File: config.mk
export PLATFORM = ihp-sg13g2
export DESIGN_NAME = miss_replay_queue
export DESIGN_NICKNAME = d
export VERILOG_FILES = /design/src/rtl/miss_replay_queue.sv
export SDC_FILE = /design/constraint.sdc
export NUM_CORES = 2
export LEC_CHECK = 0
export BUFFER_PORTS_ARGS = -buffer_cell sg13g2_buf_2
export CORE_MARGIN = 20
export CORE_UTILIZATION = 62
export DETAILED_ROUTE_END_ITERATION = 8
export GPL_ROUTABILITY_DRIVEN = 0
export PLACE_DENSITY = 0.9
export SETUP_SLACK_MARGIN = 0.2
export SYNTH_ARGS = -nofsm -noshare
export SYNTH_HDL_FRONTEND = slang
export SYNTH_SLANG_ARGS = --single-unit
File: constraint.sdc
create_clock -name clk -period 2.3 [get_ports clk]
set_clock_uncertainty 0.15 [all_clocks]
set_input_delay 0.115 -clock clk [delete_from_list [all_inputs] [get_ports clk]]
set_output_delay 0.115 -clock clk [all_outputs]
set_load 0.05 [all_outputs]
File: src/rtl/miss_replay_queue.sv
// Miss replay queue: records cache-miss addresses in arrival order and replays
// the recorded list on request through a valid/ready output stream.
module miss_replay_queue #(
  parameter int ADDR_W        = 10,
  parameter int DEPTH         = 256,
  parameter int DEDUP         = 1,
  parameter int CLR_ON_REPLAY = 0
) (
  input  logic                     clk,
  input  logic                     rst_n,
  input  logic                     miss_valid,
  input  logic [ADDR_W-1:0]        miss_addr,
  output logic                     miss_ready,
  input  logic                     replay_start,
  input  logic                     clear,
  output logic                     out_valid,
  output logic [ADDR_W-1:0]        out_addr,
  input  logic                     out_ready,
  output logic                     busy,
  output logic [$clog2(DEPTH):0]   count,
  output logic                     overflow
);

  localparam int IW = $clog2(DEPTH);
  localparam int CW = IW + 1;
  localparam logic [CW-1:0] FULL = CW'(DEPTH);

  typedef enum logic {IDLE, REPLAY} state_t;

  state_t            state, state_d;
  logic [1:0]        rst_sync;
  logic              rst_int_n;
  logic [ADDR_W-1:0] mem [DEPTH];
  logic [ADDR_W-1:0] last_addr;
  logic [CW-1:0]     rd_idx;
  logic [CW-1:0]     replay_len;
  logic [CW-1:0]     count_after_push;
  logic              push, dup, store, ovf_set;
  logic              start, load, finish;

  // Assertion reaches every flop at once; release waits two clock edges.
  always_ff @(posedge clk or negedge rst_n) begin
    if (!rst_n) rst_sync <= 2'b00;
    else        rst_sync <= {rst_sync[0], 1'b1};
  end
  assign rst_int_n = rst_sync[1];

  assign miss_ready       = (state == IDLE) && (count < FULL);
  assign busy             = (state == REPLAY);
  assign push             = miss_valid && miss_ready && !clear;
  assign dup              = (DEDUP != 0) && (count != '0) && (miss_addr == last_addr);
  assign store            = push && !dup;
  assign ovf_set          = miss_valid && (state == IDLE) && (count == FULL) && !clear;
  assign count_after_push = count + CW'(store);

  // NOTE: every signal written here gets a default first, so no path can
  // leave it unassigned and infer a latch.
  always_comb begin
    state_d = state;
    start   = 1'b0;
    load    = 1'b0;
    finish  = 1'b0;
    unique case (state)
      IDLE: begin
        if (replay_start && (count_after_push != '0)) begin
          start   = 1'b1;
          state_d = REPLAY;
        end
      end
      REPLAY: begin
        if (!out_valid) begin
          load = 1'b1;
        end else if (out_ready) begin
          if (rd_idx == replay_len) begin
            finish  = 1'b1;
            state_d = IDLE;
          end else begin
            load = 1'b1;
          end
        end
      end
      default: state_d = IDLE;
    endcase
    if (clear) begin
      state_d = IDLE;
      start   = 1'b0;
      load    = 1'b0;
      finish  = 1'b0;
    end
  end

  // NOTE: sequential state uses non-blocking assignments so every flop
  // samples the pre-edge values regardless of statement order.
  always_ff @(posedge clk or negedge rst_int_n) begin
    if (!rst_int_n) state <= IDLE;
    else            state <= state_d;
  end

  // NOTE: the storage array is deliberately not reset; count alone defines
  // which entries are meaningful, and resetting it would forbid RAM mapping.
  always_ff @(posedge clk) begin
    if (store) mem[count[IW-1:0]] <= miss_addr;
  end

  always_ff @(posedge clk or negedge rst_int_n) begin
    if (!rst_int_n) begin
      count      <= '0;
      overflow   <= 1'b0;
      out_valid  <= 1'b0;
      out_addr   <= '0;
      rd_idx     <= '0;
      replay_len <= '0;
      last_addr  <= '0;
    end else if (clear) begin
      count     <= '0;
      overflow  <= 1'b0;
      out_valid <= 1'b0;
    end else begin
      if (store) begin
        count     <= count_after_push;
        last_addr <= miss_addr;
      end
      if (ovf_set) overflow <= 1'b1;
      if (start) begin
        replay_len <= count_after_push;
        rd_idx     <= '0;
        out_valid  <= 1'b0;
      end
      // rd_idx < replay_len <= DEPTH whenever load is high, so the low bits
      // always form a valid array index.
      if (load) begin
        out_addr  <= mem[rd_idx[IW-1:0]];
        out_valid <= 1'b1;
        rd_idx    <= rd_idx + 1'b1;
      end
      if (finish) begin
        out_valid <= 1'b0;
        if (CLR_ON_REPLAY != 0) count <= '0;
      end
    end
  end

endmodule

==> qor.csv <==
metric,value,unit
grt_pass1_vias,87145,
cp-endpoint,out_addr[4]$_DFFE_PN0P_,
drc_errors,0,
netlist_area,228000,um2
die-height,646,um
drtIter0Drc,10743,
worst_setup_path_end_kind,register,
finalHoldViolations,0,
period_share,1.07,
cp-start-kind,register,
die_area,418000,um2
p_int,104,mW
io_pins,39,
synth_seq_cells,2612,
initial_utilization,0.626,
powerDensity,483,nW/um2
drt_pass1_iterations,5,
fp-row-count,159,
die_x,646,um
synth_warnings,1,
grt_max_degree,17,
ir_worst_vdd,0.0208,V
regArea,128000,um2
port-buffer-count,38,
yosysUniqueCellTypes,42,
regToRegSetupSlack,-0.16,ns
mostFrequentLayoutCell,mux2_1,
maxCapViolations,0,
netlist_instances,8376,
tightest_slew,0.592,ns
root_buffer,buf_16,
path_max_fanout,8,
cts.path.max_buffers,4,
r2r_cells,14,
holdWs,0.0446,ns
grt_pass1_wl,800000,um
fin_ws,-0.158,ns
pwr-share-clk,0.320,
slew_viol_final,0,
cts_tree,built,
rr_startpoint,rd_idx[2]$_DFFE_PN0P_,
drv_fanout,2,
layout-drive-gt1-share,0.133,
synth_area_leader_cell,dfrbpq_1,
multi_input_area,86400,um2
dp_hpwl,376000,um
cp.required,2.44,ns
syn_area_per_cell,27.2,um2
swShare,0.208,
holdPathStages,0,
vias_per_cell,7.60,
max_freq,0.407,GHz
numCtsBuffers,408,
clkTransAtPathRegs,0.03,ns
worstSetupPathType,register to register,
core_area,364000,um2
grt_overflow,0,
dp.cells,11570,
synth_flop_cell,dfrbpq_1,
num-nets-final,12131,
synthTopCellsByArea,"dfrbpq_1 (56%), mux2_1 (21%), mux4_1 (9.9%)",
ys_seq_area_frac,0.561,
ant_nets,0,
maxSlewHeadroom,0.764,
switching_power,27.4,mW
fin_crit,2.46,ns
leakagePower,8290,nW
seq_power_share,0.477,
r2r_end,out_addr[4]$_DFFE_PN0P_,
violations,"max-fanout violations, negative setup slack",
area_growth,19.5,%
taps,0,
fillCellCount,11425,
grt.total_usage,0.168,
hold_class,register to register,
vias,92258,
p_comb_frac,0.203,
cts_sinks,2612,
crit_path_start,rd_idx[2]$_DFFE_PN0P_,
setup_violations,9,
yosys.area.top_type_share,0.561,
stdcell_count,12137,
clk_latency,0.47,ns
arrival,2.59,ns
grt_setup_unrepaired,true,
most-common-layout-cells,"mux2_1 (2685), dfrbpq_1 (2602), tiehi (2561), buf_1 (833), mux4_1 (592)",
status,"finished, violations left",
antenna_found_initial,1,
cts_max_level,6,
drt_wl_total,621000,um
wl_per_cell,51.1,um
power by group through the flow:
stage | logic, mW | clock network [mW] | registers [mW]
after floorplan | 17.0 | 0 | 63.0
after global placement | 23.4 | 0 | 63.1
after detailed placement | 23.7 | 0 | 63.1
after CTS | 25.0 | 41.0 | 62.6
after global routing | 27.2 | 43.1 | 62.7
final | 26.8 | 42.1 | 62.7
what timing repair did:
item	4_1_cts	5_1_grt
hold buffers	16	0
setup endpoints to repair	810	1789
pin swaps	73	82
hold endpoints to repair	122	0
setup buffers	43	76
resized for setup	243	286
logic make-up after synthesis:
| logic type | synth area share |
|---|---|
| muxes | 0.314 |
| DFF | 0.561 |
| buffers and inverters | 0.0615 |
| and+or+nand+nor | 0.0390 |
| AOI/OAI and AO/OA | 0.0225 |
| xor gates and xnor gates | 0.00185 |
| other | 0.0000318 |
cell type report:
type,count,area share
timing repair buffer,1724,0.0727
multi-input combinational,4777,0.317
tie,2561,0.0682
clock inverter,1,0.0000400
antenna,2,0.0000400
clock buffer,429,0.0714
sequential,2612,0.470
inverter,31,0.000626
critical path, stage by stage, from the launching register on:
cell	delay, ns
dfrbpq_2	0.24
buf_8	0.13
buf_8	0.10
buf_16	0.09
buf_2	0.09
or2_1	0.15
buf_1	0.13
o21ai_1	0.10
a21oi_1	0.18
o21ai_1	0.11
and3_1	0.19
nor3_2	0.12
buf_2	0.12
o21ai_1	0.11
a221oi_1	0.25
through the flow:
stage / power (mW) / worst slack, ns / cell area [um2] / setup TNS [ns] / utilization
2_1_floorplan: 80.0 / 0.217 / 246000 / 0 / -
3_3_place_gp: 86.5 / -0.194 / 249000 / -0.321 / 0.683
3_5_place_dp: 86.8 / -0.109 / 249000 / -0.392 / 0.683
4_1_cts: 129 / 0.0800 / 270000 / 0 / 0.742
5_1_grt: 133 / -0.153 / 272000 / -0.865 / 0.748
6_report: 131 / -0.158 / 272000 / -0.740 / 0.748
registers in the layout, summed over array words and instances, names as in the netlist:
| name | flops |
|---|---|
| out_valid | 1 |
| rd_idx | 9 |
| replay_len | 9 |
| busy | 1 |
| overflow | 1 |
| mem | 2560 |
| last_addr | 10 |
| out_addr | 10 |
| rst_sync | 2 |
| count | 9 |
per-layer routing:
layer   up-vias  wire length [um]  track usage
Metal2    45663            292000        0.411
Metal4      498             91800       0.0416
Metal1    38217                 -            -
Metal3     7880            232000        0.239
Metal5        -              4840     0.000860
worst min path at each step:
stage	from	end	slack [ns]
after floorplan	rst_sync[0]$_DFF_PN0_	rst_sync[1]$_DFF_PN0_	0.03
after global placement	rst_sync[0]$_DFF_PN0_	rst_sync[1]$_DFF_PN0_	0.04
after detailed placement	rst_sync[0]$_DFF_PN0_	rst_sync[1]$_DFF_PN0_	0.04
after CTS	miss_addr[4]	mem[179][4]$_DFFE_PP_	0.02
after global routing	miss_addr[4]	mem[179][4]$_DFFE_PP_	0.03
final	rst_sync[0]$_DFF_PN0_	rst_sync[1]$_DFF_PN0_	0.04
synthesized netlist by cell type (all sizes together), types with 13 or more instances:
cell type / instances
nor3: 38
mux4: 592
nor2: 279
a21o: 18
a21oi: 87
inv: 31
a22oi: 49
nand3: 87
nor4: 13
nand2: 193
o21ai: 232
nand2b: 251
mux2: 2697
buf: 954
nand4: 26
a221oi: 102
xnor2: 24
dfrbpq: 2612
nor2b: 24
and2: 25
(Power assumes the default switching activity.)
